$ cat src/rtl/btle_rx_pdu_reporter.sv
// Reads a decoded PDU out of the phy rx octet RAM and streams it as an HCI event frame.
// Optional macro BTLE_RX_REPORT_CRC_FILTER_EN: suppress (and count) events with a bad CRC.
module btle_rx_pdu_reporter #(
    parameter int         PDU_ADDR_BIT_WIDTH = 6,
    parameter logic [7:0] HCI_PKT_INDICATOR  = 8'h04,
    parameter logic [7:0] HCI_EVENT_CODE     = 8'h3E
) (
    input  logic                          clk,
    input  logic                          rst,
    input  logic                          rpt_enable,
    input  logic                          rx_decode_end,
    input  logic                          rx_crc_ok,
    input  logic [2:0]                    rx_best_phase,
    input  logic [6:0]                    rx_payload_length,
    output logic [PDU_ADDR_BIT_WIDTH-1:0] rx_pdu_octet_mem_addr,
    input  logic [7:0]                    rx_pdu_octet_mem_data,
    output logic [7:0]                    tx_byte,
    output logic                          tx_byte_valid,
    input  logic                          tx_byte_ready,
    output logic                          busy,
    output logic [7:0]                    drop_cnt
);

    localparam int              AW     = PDU_ADDR_BIT_WIDTH;
    localparam logic [8:0]      MAX_N9 = 9'(1 << AW);
    localparam logic [AW:0]     MAX_N  = MAX_N9[AW:0];

    typedef enum logic [2:0] {IDLE, HDR, FETCH, WAIT, SEND} state_t;

    state_t      state, state_nxt;
    logic [1:0]  hdr_idx;
    logic [AW:0] oct_idx;
    logic [AW:0] n_q;
    logic        crc_q;
    logic [2:0]  phase_q;
    logic [7:0]  hold_q;
    logic        send_first;
    logic        event_ok;
    logic        start;
    logic        drop;
    logic        accept;
    logic        last_oct;
    logic [7:0]  len_byte;

    function automatic logic [AW:0] clamp_n(input logic [6:0] plen);
        logic [8:0] raw;
        raw = {2'b00, plen} + 9'd2;
        if (raw > MAX_N9)
            clamp_n = MAX_N;
        else
            clamp_n = raw[AW:0];
    endfunction

    function automatic logic [7:0] sat_inc(input logic [7:0] v);
        sat_inc = (v == 8'hFF) ? v : v + 8'd1;
    endfunction

`ifdef BTLE_RX_REPORT_CRC_FILTER_EN
    assign event_ok = rx_crc_ok;
`else
    assign event_ok = 1'b1;
`endif

    assign busy          = (state != IDLE);
    assign tx_byte_valid = (state == HDR) || (state == SEND);
    assign accept        = tx_byte_valid && tx_byte_ready;
    assign last_oct      = (oct_idx == n_q - 1'b1);
    assign len_byte      = 8'(n_q) + 8'd1;
    assign start         = (state == IDLE) && rpt_enable && rx_decode_end && event_ok;
    // Events arriving while a frame is in flight (including its final accept) are lost.
    assign drop          = rx_decode_end &&
                           (busy || ((state == IDLE) && rpt_enable && !event_ok));

    always_comb begin
        state_nxt = state;
        case (state)
            IDLE:  if (start) state_nxt = HDR;
            HDR:   if (accept && hdr_idx == 2'd3) state_nxt = FETCH;
            FETCH: state_nxt = WAIT;
            WAIT:  state_nxt = SEND;
            SEND:  if (accept) state_nxt = last_oct ? IDLE : FETCH;
            default: state_nxt = IDLE;
        endcase
    end

    // RAM data is live on the first SEND cycle; afterwards the captured copy keeps it stable.
    always_comb begin
        tx_byte = 8'h00;
        case (state)
            HDR: begin
                case (hdr_idx)
                    2'd0:    tx_byte = HCI_PKT_INDICATOR;
                    2'd1:    tx_byte = HCI_EVENT_CODE;
                    2'd2:    tx_byte = len_byte;
                    default: tx_byte = {crc_q, phase_q, 4'b0000};
                endcase
            end
            SEND:    tx_byte = send_first ? rx_pdu_octet_mem_data : hold_q;
            default: tx_byte = 8'h00;
        endcase
    end

    always_ff @(posedge clk) begin
        if (rst) begin
            state                 <= IDLE;
            hdr_idx               <= 2'd0;
            oct_idx               <= '0;
            rx_pdu_octet_mem_addr <= '0;
            send_first            <= 1'b0;
            drop_cnt              <= 8'h00;
        end else begin
            state <= state_nxt;
            if (drop)
                drop_cnt <= sat_inc(drop_cnt);
            case (state)
                IDLE: begin
                    if (start) begin
                        hdr_idx <= 2'd0;
                        oct_idx <= '0;
                    end
                end
                HDR:   if (accept) hdr_idx <= hdr_idx + 1'b1;
                FETCH: rx_pdu_octet_mem_addr <= oct_idx[AW-1:0];
                WAIT:  send_first <= 1'b1;
                SEND: begin
                    send_first <= 1'b0;
                    if (accept)
                        oct_idx <= oct_idx + 1'b1;
                end
                default: ;
            endcase
        end
    end

    always_ff @(posedge clk) begin
        if (start) begin
            crc_q   <= rx_crc_ok;
            phase_q <= rx_best_phase;
            n_q     <= clamp_n(rx_payload_length);
        end
        if (state == SEND && send_first)
            hold_q <= rx_pdu_octet_mem_data;
    end

endmodule
$ cat config.mk
export PLATFORM = asap7
export DESIGN_NAME = btle_rx_pdu_reporter
export DESIGN_NICKNAME = d
export VERILOG_FILES = /design/src/rtl/btle_rx_pdu_reporter.sv
export SDC_FILE = /design/constraint.sdc
export NUM_CORES = 1
export LEC_CHECK = 0
export ABC_AREA = 1
export BUFFER_PORTS_ARGS = -buffer_cell BUFx4_ASAP7_75t_R
export CAP_MARGIN = 30
export CORE_ASPECT_RATIO = 1.5
export CORE_MARGIN = 3
export CORE_UTILIZATION = 55
export CORNER = WC
export CTS_CLUSTER_DIAMETER = 40
export DETAILED_ROUTE_END_ITERATION = 6
export PLACE_DENSITY = 0.9
export SLEW_MARGIN = 30
export SYNTH_ARGS = -nofsm -noshare
export SYNTH_HDL_FRONTEND = slang
export SYNTH_SLANG_ARGS = --single-unit
$ cat constraint.sdc
# times in ps, capacitances in fF
create_clock -name clk -period 790 [get_ports clk]
set_input_delay 158 -clock clk [delete_from_list [all_inputs] [get_ports clk]]
set_output_delay 158 -clock clk [all_outputs]
set_load 1 [all_outputs]
# After elaboration in Yosys (flattened, before gate mapping)
# Cells that the tools add are included.
[word_totals]
inputBits = 24
regBits = 46
out_inout_bits = 24
wordCells = 63
[classes]
n_reduce_logical = 17
n_bitwise = 1
n_mux = 15
n_lt_le_gt_ge = 1
addsub = 6
n_eq_ne = 13
[ops]
columns = ["operator", "count"]
rows = [
  ["$pmux W8 S3", 1],
  ["$pmux W8 S2", 1],
  ["$pmux W3 S5", 1],
  ["$mux W7", 2],
  ["$pmux W7 S2", 1],
  ["$mux W3", 3],
  ["$reduce_and A3 Y1", 3],
  ["$add A7 B1 Y8 const B", 1],
  ["$add A7 B2 Y8 const B", 1],
  ["$add A8 B1 Y8 const B", 1],
  ["$eq A8 B8 Y1 const B", 1],
  ["$gt A8 B7 Y1 const B", 1],
  ["$mux W8", 1],
  ["$add A7 B1 Y7 const B", 1],
  ["$eq A7 B7 Y1", 1],
  ["$sub A7 B1 Y7 const B", 1],
  ["$eq A3 B2 Y1 const B", 2],
  ["$logic_and A1 B1 Y1", 6],
  ["$mux W2", 3],
  ["$reduce_bool A2 Y1", 3],
  ["$eq A2 B2 Y1 const B", 2],
  ["$ne A2 B1 Y1 const B", 2],
  ["$ne A2 B2 Y1 const B", 2],
  ["$pmux W2 S2", 1],
  ["other kinds (11)", 11],
]

# Depth between registers and ports, before layout
# Gate-level depths: netlist of the first run.
[logic_depth]
depth_word = 6
depth_mapped = 9
depth_no_buf = 9

# Least setup slack after synthesis of the first run
# OpenSTA, ideal clock, no wires.
[synth_timing]
path_kind = "reg-to-output"
start = "reg state[2]"
end = "out tx_byte[6]"
path_buffers = 1
slack_ps = 307.1
arrival_time_ps = 324.9
stages_incl_launch_ff = 7
t_required_ps = 632.0
path_cell_list = "DFFHQNx1 INVx3 AND3x4 BUFx2 AND3x1 AOI21x1 OAI21x1"
[synth_between]
elab_chain_cells = 2
word_cells_on_any_way = 3
classes_between = "2 x eq/ne; 1 x mux"
[synth_lines]
columns = ["item", "line_no", "source"]
rows = [
  ["from (decl)", "30", "state_t state, state_nxt;"],
  ["from (signal assigned)", "112", "state <= state_nxt;"],
  ["$eq A3 B3 Y1 / $eq A3 B1 Y1 (equally long branches)", "89", "case (state)"],
  ["$pmux W8 S2 (*)", "89", ""],
  ["to (decl)", "17", "output logic [7:0] tx_byte,"],
]
# Every way passes the cells marked *; elsewhere a longest branch is shown, timed or not.

# Worst setup path in the final report of the first run
[layout_timing]
start = "reg state[0]"
end = "out tx_byte[7]"
# The elaborated chain is that of the path after synthesis.

==> results.cfg, run 1 <==
[run_status]
status = complete, no violations

[power_and_ir_drop]
p_leak_nw = 625.7
p_int_mw = 0.1141
switching_share_pct = 36.81
ir_drop_uv = 1181
seqPwrFrac_pct = 44.0
power.density_mw_per_mm2 = 3828
p_comb_share_pct = 42.8
power_frac_clock_pct = 13.1
switchingPower_mw = 0.06680

[drt]
drc = 0
ant_nets = 0
wl_m3_um = 443
finalWirelength_um = 864
vias = 2919
m4_length_um = 87
viasPerCell = 6.277
drtPass1Iterations = 4
drt_iter0_drc = 98
wire_per_inst_um = 1.858
wl_m2_um = 281

[clock_network]
cts_buffers = 5
postCtsSetupBuffers = 0
cts_max_path_buffers = 2
cts_root_buf = BUFx2
clock_latency_ps = 83
holdBufCountCts = 0
clk_pin_slew_worst_paths_ps = 62
cts_resized = 0
tritoncts = built
ctsHtreeMaxLevel = 2
cts_num_sinks = 46

[place]
place_congestion = 0.5825
numPortBuffers = 47
dp_hpwl_um = 725.9
dp_cells = 457

[die]
die-height_um = 16.53
start_util_pct = 56.85
core_um2 = 71.47
die_area_um2 = 215.1
num_rows = 38
num_io_pins = 48
fp.dieW_um = 13.02

[setup_path]
crit_family = simple AND/OR/NAND/NOR gates
cp_cell_sequence = INVx1, AND3x1, NAND2x1, NOR2x1, INVx1, OAI21x1, BUFx4
critPathSlowestCell = DFFHQNx1
path_buf_inv = 3
cp_max_fo = 9
critPathLaunchType = register
required_ps = 632
cp-end-kind = output port
slowest_delay_ps = 118
critical_path_arrival_ps = 493
cp_common_cell = INVx1
critPathKind = reg2out

[sta]
fin_skew_ps = 9.310
timing.final.hold_violations = 0
relSlewSlack_pct = 43.42
period_needed_ps = 650.8
setup_violations = 0
tightest_slew_ps = 181.1
period_share_pct = 82.37
setup-tns-final_ps = 0
whs_ps = 76.58
fmax_mhz = 1537
maxSlewViolCount = 0
rsz0062_at_grt = no

[final_layout]
final_cells = 465
final_nets = 412
fin_util_pct = 66.34
num_antenna_cells = 0
drive_above_1_share_pct = 30.08
area_delta_synth_final_pct = 16.69

[logic_synthesis]
synth_area_um2 = 40.63
async_reset_ff_share_pct = 0
synth-seq-area-share_pct = 33.01
synth_area_leaders = DFFHQNx1, AO21x1, INVx1
ys_types = 33
synth.most_common_cell = INVx1
synth_fp_nets = 367
avgSynthCellArea_um2 = 0.1185
synth_top_area_cell = DFFHQNx1
synth_flop_cell = DFFHQNx1
synth-seq-cells = 46
synth_common_cells = INVx1, DFFHQNx1, AO21x1, AND3x1, NAND2x1
synth_top_area_share_pct = 33.01
postSynthCellCount = 343
ys_warn_count = 1

[global_route]
grt_usage_pct = 4.962
grt_max_degree = 17
grt_pass1_wl_um = 1382
grt_overflow = 0
first_global_vias = 2980

[job]
max_cap_viol_count = 0

[worst_hold_path]
hold_class = reg2reg
-- state kept, by name, summed over array words and instances, names as in the netlist --
| name | flops |
|---|---|
| crc_q | 1 |
| drop_cnt | 8 |
| hdr_idx | 2 |
| hold_q | 8 |
| n_q | 7 |
| oct_idx | 7 |
| phase_q | 3 |
| rx_pdu_octet_mem_addr | 6 |
| send_first | 1 |
| state | 3 |
-- kinds of logic after synthesis --
family	share of synthesized area, %
AND/OR/NAND/NOR	26.16
flip-flops	33.01
buffers and inverters	9.795
AO/OA/AOI/OAI	27.09
XOR/XNOR	3.947
-- routing by layer --
layer | global-route usage [%] | vias to the layer above | part of all wire [%]
M4 | 2.417 | 38 | 10
M1 | - | 1207 | -
M7 | 0 | - | 0
M2 | 8.656 | 1525 | 33
M3 | 10.97 | 149 | 51
M6 | 0 | 0 | 0
M5 | 1.948 | 0 | 6.0
-- power groups by stage --
| stage | clock (mW) | sequential, mW | combinational [mW] |
|---|---|---|---|
| after CTS | 0.0240 | 0.0798 | 0.0783 |
| after floorplan | 0 | 0.0796 | 0.0655 |
| final | 0.0238 | 0.0799 | 0.0777 |
| after global placement | 0 | 0.0819 | 0.0771 |
| after global routing | 0.0253 | 0.0807 | 0.0821 |
| after detailed placement | 0 | 0.0823 | 0.0780 |
-- cell type report --
cell class | instances | area (um^2)
multi-input combinational | 220 | 23.24
clock buffer | 7 | 0.5103
sequential | 46 | 13.41
fill | 374 | 24.06
tap | 76 | 2.216
timing repair buffer | 47 | 4.797
clock inverter | 1 | 0.07290
inverter | 68 | 3.164
-- cells in the final DEF, fill, tap and decap left out, drive strengths merged, types with 8 or more instances in the layout --
cell	n
INV	69
DFFHQN	46
BUF	54
AO21	39
OA21	22
OAI21	10
XOR2	8
NOR2	22
AND3	27
NAND2	26
AND2	15
AOI21	20
-- worst paths after layout --
path	startpoint	end	slack, ps	cells after the start
min	rx_pdu_octet_mem_addr[4]	rx_pdu_octet_mem_addr[4]	77	1
max	state[0]	tx_byte[7]	139	7
max reg2reg	state[1]	n_q[4]	351	5
min reg2reg	rx_pdu_octet_mem_addr[4]	rx_pdu_octet_mem_addr[4]	77	1
-- worst register-to-register path: stages, from the launching register on --
cell	delay, ps
DFFHQNx1	117
AND2x4	55
AND3x1	101
INVx2	59
OR3x1	61
OAI22x1	22
-- metrics by stage --
step                area [um^2]  setup WS (ps)  power, mW
CTS                       47.41          143.3     0.1822
finish                    47.41          139.2     0.1815
floorplan                 40.63          307.1     0.1451
global route              47.41          121.8     0.1882
global placement          46.83          257.9     0.1590
detailed placement        46.83          248.4     0.1604
Power figures use the tool's default switching activity.
==> run 2: changes to the inputs <==
--- a/config.mk
+++ b/config.mk
@@ -10,11 +10,11 @@
 export CAP_MARGIN = 30
 export CORE_ASPECT_RATIO = 1.5
 export CORE_MARGIN = 3
-export CORE_UTILIZATION = 55
+export CORE_UTILIZATION = 52
 export CORNER = WC
 export CTS_CLUSTER_DIAMETER = 40
 export DETAILED_ROUTE_END_ITERATION = 6
-export PLACE_DENSITY = 0.9
+export PLACE_DENSITY = 0.89
 export SLEW_MARGIN = 30
 export SYNTH_ARGS = -nofsm -noshare
 export SYNTH_HDL_FRONTEND = slang
==> constraint.sdc (replaced) <==
# times in ps, capacitances in fF
create_clock -name clk -period 569 [get_ports clk]
set_input_delay 113.8 -clock clk [delete_from_list [all_inputs] [get_ports clk]]
set_output_delay 113.8 -clock clk [all_outputs]
set_load 1 [all_outputs]
==> run 2 against run 1 <==
Compared with the run above: final cell count is 3.9% higher; setup slack worse by 120 ps; via count is 2.3% higher; sequential power is 35% higher; die area is 3.4% higher; clock power is 83% higher; hold slack worse by 21 ps; combinational power is 51% higher; largest power group is now combinational cells.
==> results.cfg, run 2 (synthesis gave the netlist of run 1 again) <==
[run_status]
status = complete, no violations

[sta]
fmax_mhz = 1811
maxSlewViolCount = 0
period_needed_ps = 552.3
whs_ps = 55.15
tightest_slew_ps = 187.3
fin_skew_ps = 11.08
setup-tns-final_ps = 0
setup_violations = 0
rsz0062_at_grt = yes
period_share_pct = 97.06
timing.final.hold_violations = 0
relSlewSlack_pct = 41.46

[die]
start_util_pct = 53.73
die_area_um2 = 222.4
num_rows = 39
core_um2 = 75.63
die-height_um = 16.83
num_io_pins = 48
fp.dieW_um = 13.22

[clock_network]
clock_latency_ps = 88
clk_pin_slew_worst_paths_ps = 68
tritoncts = built
ctsHtreeMaxLevel = 2
cts_max_path_buffers = 2
holdBufCountCts = 0
cts_num_sinks = 46
cts_root_buf = BUFx2
cts_buffers = 5

[drt]
viasPerCell = 6.184
ant_nets = 0
drt_iter0_drc = 44
wire_per_inst_um = 1.801
drc = 0
drtPass1Iterations = 4
finalWirelength_um = 870
vias = 2987

[setup_path]
r2r_cells = 8
cp_max_fo = 4
required_ps = 455
cp-end-kind = output port
critPathKind = reg2out
critical_path_arrival_ps = 438
r2r_start = state[2]
rr_endpoint = oct_idx[4]
r2r_slack_ps = 116
critPathLaunchType = register

[global_route]
grt_max_degree = 17
grt_usage_pct = 4.740
first_global_vias = 2938
grt_pass1_wl_um = 1382
grt_overflow = 0

[place]
numPortBuffers = 47
place_congestion = 0.5650
place_area_um2 = 47.04
dp_hpwl_um = 710.2

[worst_hold_path]
hold_class = in2reg
min-delay-start = rst
min_path_cells = 2
hold_end = oct_idx[5]

[power_and_ir_drop]
p_leak_nw = 660.0
ir_drop_uv = 1946
finalPower_mw = 0.2682
power.density_mw_per_mm2 = 5463

[final_layout]
final_nets = 428
num_antenna_cells = 0
final_common_cell = INVx1
layout_common_cells = INVx1, DFFHQNx1, BUFx4
top_regs = drop_cnt: 8 flops, hold_q: 8 flops
final_area_um2 = 49.11
area_delta_synth_final_pct = 20.85
drive_above_1_share_pct = 33.58

[job]
max_cap_viol_count = 0
-- run 2: worst max-delay path by stage --
stage,from,endpoint,cells after the start
finish,n_q[1],tx_byte[6],9
global route,n_q[2],tx_byte[6],9
CTS,n_q[2],tx_byte[6],7
detailed placement,state[0],tx_byte[0],6
global placement,state[0],tx_byte[0],6
floorplan,state[2],tx_byte[6],6
-- run 2: what timing repair did --
action,CTS,global route
gates resized for setup,1,5
endpoints found under the setup margin,8,5
setup buffers,7,7
pin swaps,0,7
-- run 2: final cells by class --
cell class / count / area (um^2)
multi-input cells: 220 / 23.37
clock buffers: 7 / 0.7727
repair buffers: 63 / 6.022
fillers: 386 / 26.52
inverters: 68 / 3.178
flip-flops and latches: 46 / 13.41
clock inverters: 1 / 0.07290
well taps: 78 / 2.274
-- run 2: metal layers --
layer,wire [um],GRT usage (%),up-vias
M1,-,-,1239
M2,277,7.946,1569
M3,478,10.94,130
M4,62,1.877,47
M5,51,2.084,2
M6,0,0,0
M7,0,0,-
-- run 2: critical path: stages (launching register included) --
cell,delay (ps)
DFFHQNx1,97
NOR2x1,30
NAND2x1,29
INVx1,22
NAND2x1,22
OR3x1,56
AOI21x1,24
AOI21x1,25
OAI21x1,22
BUFx4f,29
-- run 2: per-stage QoR --
stage | util [%] | setup slack (ps) | cells
floorplan | - | 130.3 | 343
global placement | 62.19 | 82.13 | 461
detailed placement | 62.19 | 74.97 | 461
CTS | 64.04 | 4.025 | 476
global route | 64.93 | -7.405 | 483
finish | 64.93 | 16.73 | 483
-- run 2: where the power goes --
group | total, mW | internal, mW | switching (mW)
clock | 0.0436 | 0.0193 | 0.0243
combinational | 0.117 | 0.0556 | 0.0608
sequential | 0.108 | 0.0970 | 0.0106
total | 0.268 | 0.172 | 0.0957
==> run 3: changes to the inputs <==
--- a/config.mk
+++ b/config.mk
@@ -10,11 +10,12 @@
 export CAP_MARGIN = 30
 export CORE_ASPECT_RATIO = 1.5
 export CORE_MARGIN = 3
-export CORE_UTILIZATION = 52
+export CORE_UTILIZATION = 53
 export CORNER = WC
+export CTS_BUF_LIST = BUFx8_ASAP7_75t_R
 export CTS_CLUSTER_DIAMETER = 40
 export DETAILED_ROUTE_END_ITERATION = 6
-export PLACE_DENSITY = 0.89
+export PLACE_DENSITY = 0.9
 export SLEW_MARGIN = 30
 export SYNTH_ARGS = -nofsm -noshare
 export SYNTH_HDL_FRONTEND = slang
==> run 3 against run 2 <==
Compared with the run above: hold slack improved by 26 ps; clock power rose by 18%; largest cell class unchanged; critical endpoint is now tx_byte[4]; largest power group is now registers; critical path type unchanged; flip-flop and latch count did not move.
==> results.cfg, run 3 (synthesis gave the netlist of run 1 again) <==
[setup_path]
slowest_delay_ps = 114
cp-end-kind = output port
critPathSlowestCell = DFFHQNx1
critical_path_arrival_ps = 440
cp_common_cell = AO21x1
path_buf_inv = 2
cp_max_fo = 16
required_ps = 455
cp_cell_sequence = INVx3, AND3x4, AND3x1, AO21x1, AO21x1, BUFx4
critPathLaunchType = register
crit_family = simple AND/OR/NAND/NOR gates
critPathKind = reg2out

[drt]
viasPerCell = 6.454
wire_per_inst_um = 1.872
drc = 0
drt_iter0_drc = 82
finalWirelength_um = 874
drtPass1Iterations = 3
ant_nets = 0
vias = 3014

[power_and_ir_drop]
finalPower_mw = 0.2726
p_leak_nw = 643.9
ir_drop_uv = 1533
power.density_mw_per_mm2 = 5655

[sta]
tightest_slew_ps = 183.7
fmax_mhz = 1806
period_needed_ps = 553.7
relSlewSlack_pct = 42.59
fin_skew_ps = 3.781
maxSlewViolCount = 0
whs_ps = 80.80
setup_violations = 0
period_share_pct = 97.31
worst_slack_ps = 15.29
timing.final.hold_violations = 0

[final_layout]
fin_util_pct = 66.41
layout_common_cells = INVx1, BUFx4, DFFHQNx1
final_cells = 467
top_regs = drop_cnt: 8 flops, hold_q: 8 flops
num_antenna_cells = 0
seq_area_um2 = 13.41
drive_above_1_share_pct = 30.95
final_nets = 416
multiInputGateArea_um2 = 23.26
n_fill_cell = 389
area_delta_synth_final_pct = 18.62
final_common_cell = INVx1

[die]
num_io_pins = 48
die_area_um2 = 219.9
start_util_pct = 55.99
num_rows = 38
fp.dieW_um = 13.15
die-height_um = 16.72
core_um2 = 72.58

[global_route]
grt_max_degree = 17
grt_overflow = 0
grt_usage_pct = 4.809
first_global_vias = 2936
grt_pass1_wl_um = 1393

[place]
place_ws_ps = 75.42
dp_hpwl_um = 713.9
place_congestion = 0.5777
dp_cells = 459
numPortBuffers = 47

[worst_hold_path]
hold_class = reg2reg

[clock_network]
cts_max_path_buffers = 2
ctsHtreeMaxLevel = 2
holdBufCountCts = 0
cts_num_sinks = 46
clk_pin_slew_worst_paths_ps = 24
cts_root_buf = BUFx8
tritoncts = built
clock_latency_ps = 69
cts_buffers = 5

[run_status]
status = complete, no violations

[job]
max_cap_viol_count = 0
==> run 3: cell types whose count changed in the layout (fill, tap and decap cells not counted), sizes merged <==
cell,before,now
INV,69,68
BUF,70,57
==> run 3: metal layers <==
| metal | GRT usage, % | share of wire (%) | vias up | wire length [um] |
|---|---|---|---|---|
| M1 | - | - | 1213 | - |
| M2 | 8.578 | 33 | 1612 | 286 |
| M3 | 10.58 | 53 | 144 | 464 |
| M4 | 1.855 | 8.1 | 45 | 71 |
| M5 | 2.200 | 5.7 | 0 | 50 |
| M6 | 0 | 0 | 0 | 0 |
| M7 | 0 | 0 | - | 0 |
==> run 3: what timing repair did <==
item | CTS | global route
setup buffers | 0 | 2
endpoints found under the setup margin | 2 | 3
gates resized for setup | 1 | 1
==> run 3: per-stage QoR <==
step	setup TNS (ps)	cell area, um^2
floorplan	0	40.63
global placement	0	46.98
detailed placement	0	46.98
CTS	0	48.04
global route	-1.686	48.20
finish	0	48.20
==> run 3: final cells by class <==
class                   instances  area share (%)
multi-input cells             220           48.25
flip-flops and latches         46           27.83
repair buffers                 51           10.56
inverters                      68           6.594
well taps                      76           4.598
clock buffers                   6           2.178
==> run 3: path summary, 6_finish.rpt <==
kind	start	end	slack (ps)	cells past startpoint
setup / recovery	state[2]	tx_byte[4]	15	6
hold / removal	rx_pdu_octet_mem_addr[4]	rx_pdu_octet_mem_addr[4]	81	1
setup reg to reg	state[2]	drop_cnt[0]	159	6
hold reg to reg	rx_pdu_octet_mem_addr[4]	rx_pdu_octet_mem_addr[4]	81	1
==> run 3: report_power, final <==
group / switching, mW / internal [mW]
Sequential: 0.0127 / 0.0977
Combinational: 0.0577 / 0.0525
Clock: 0.0233 / 0.0280
Total: 0.0937 / 0.178
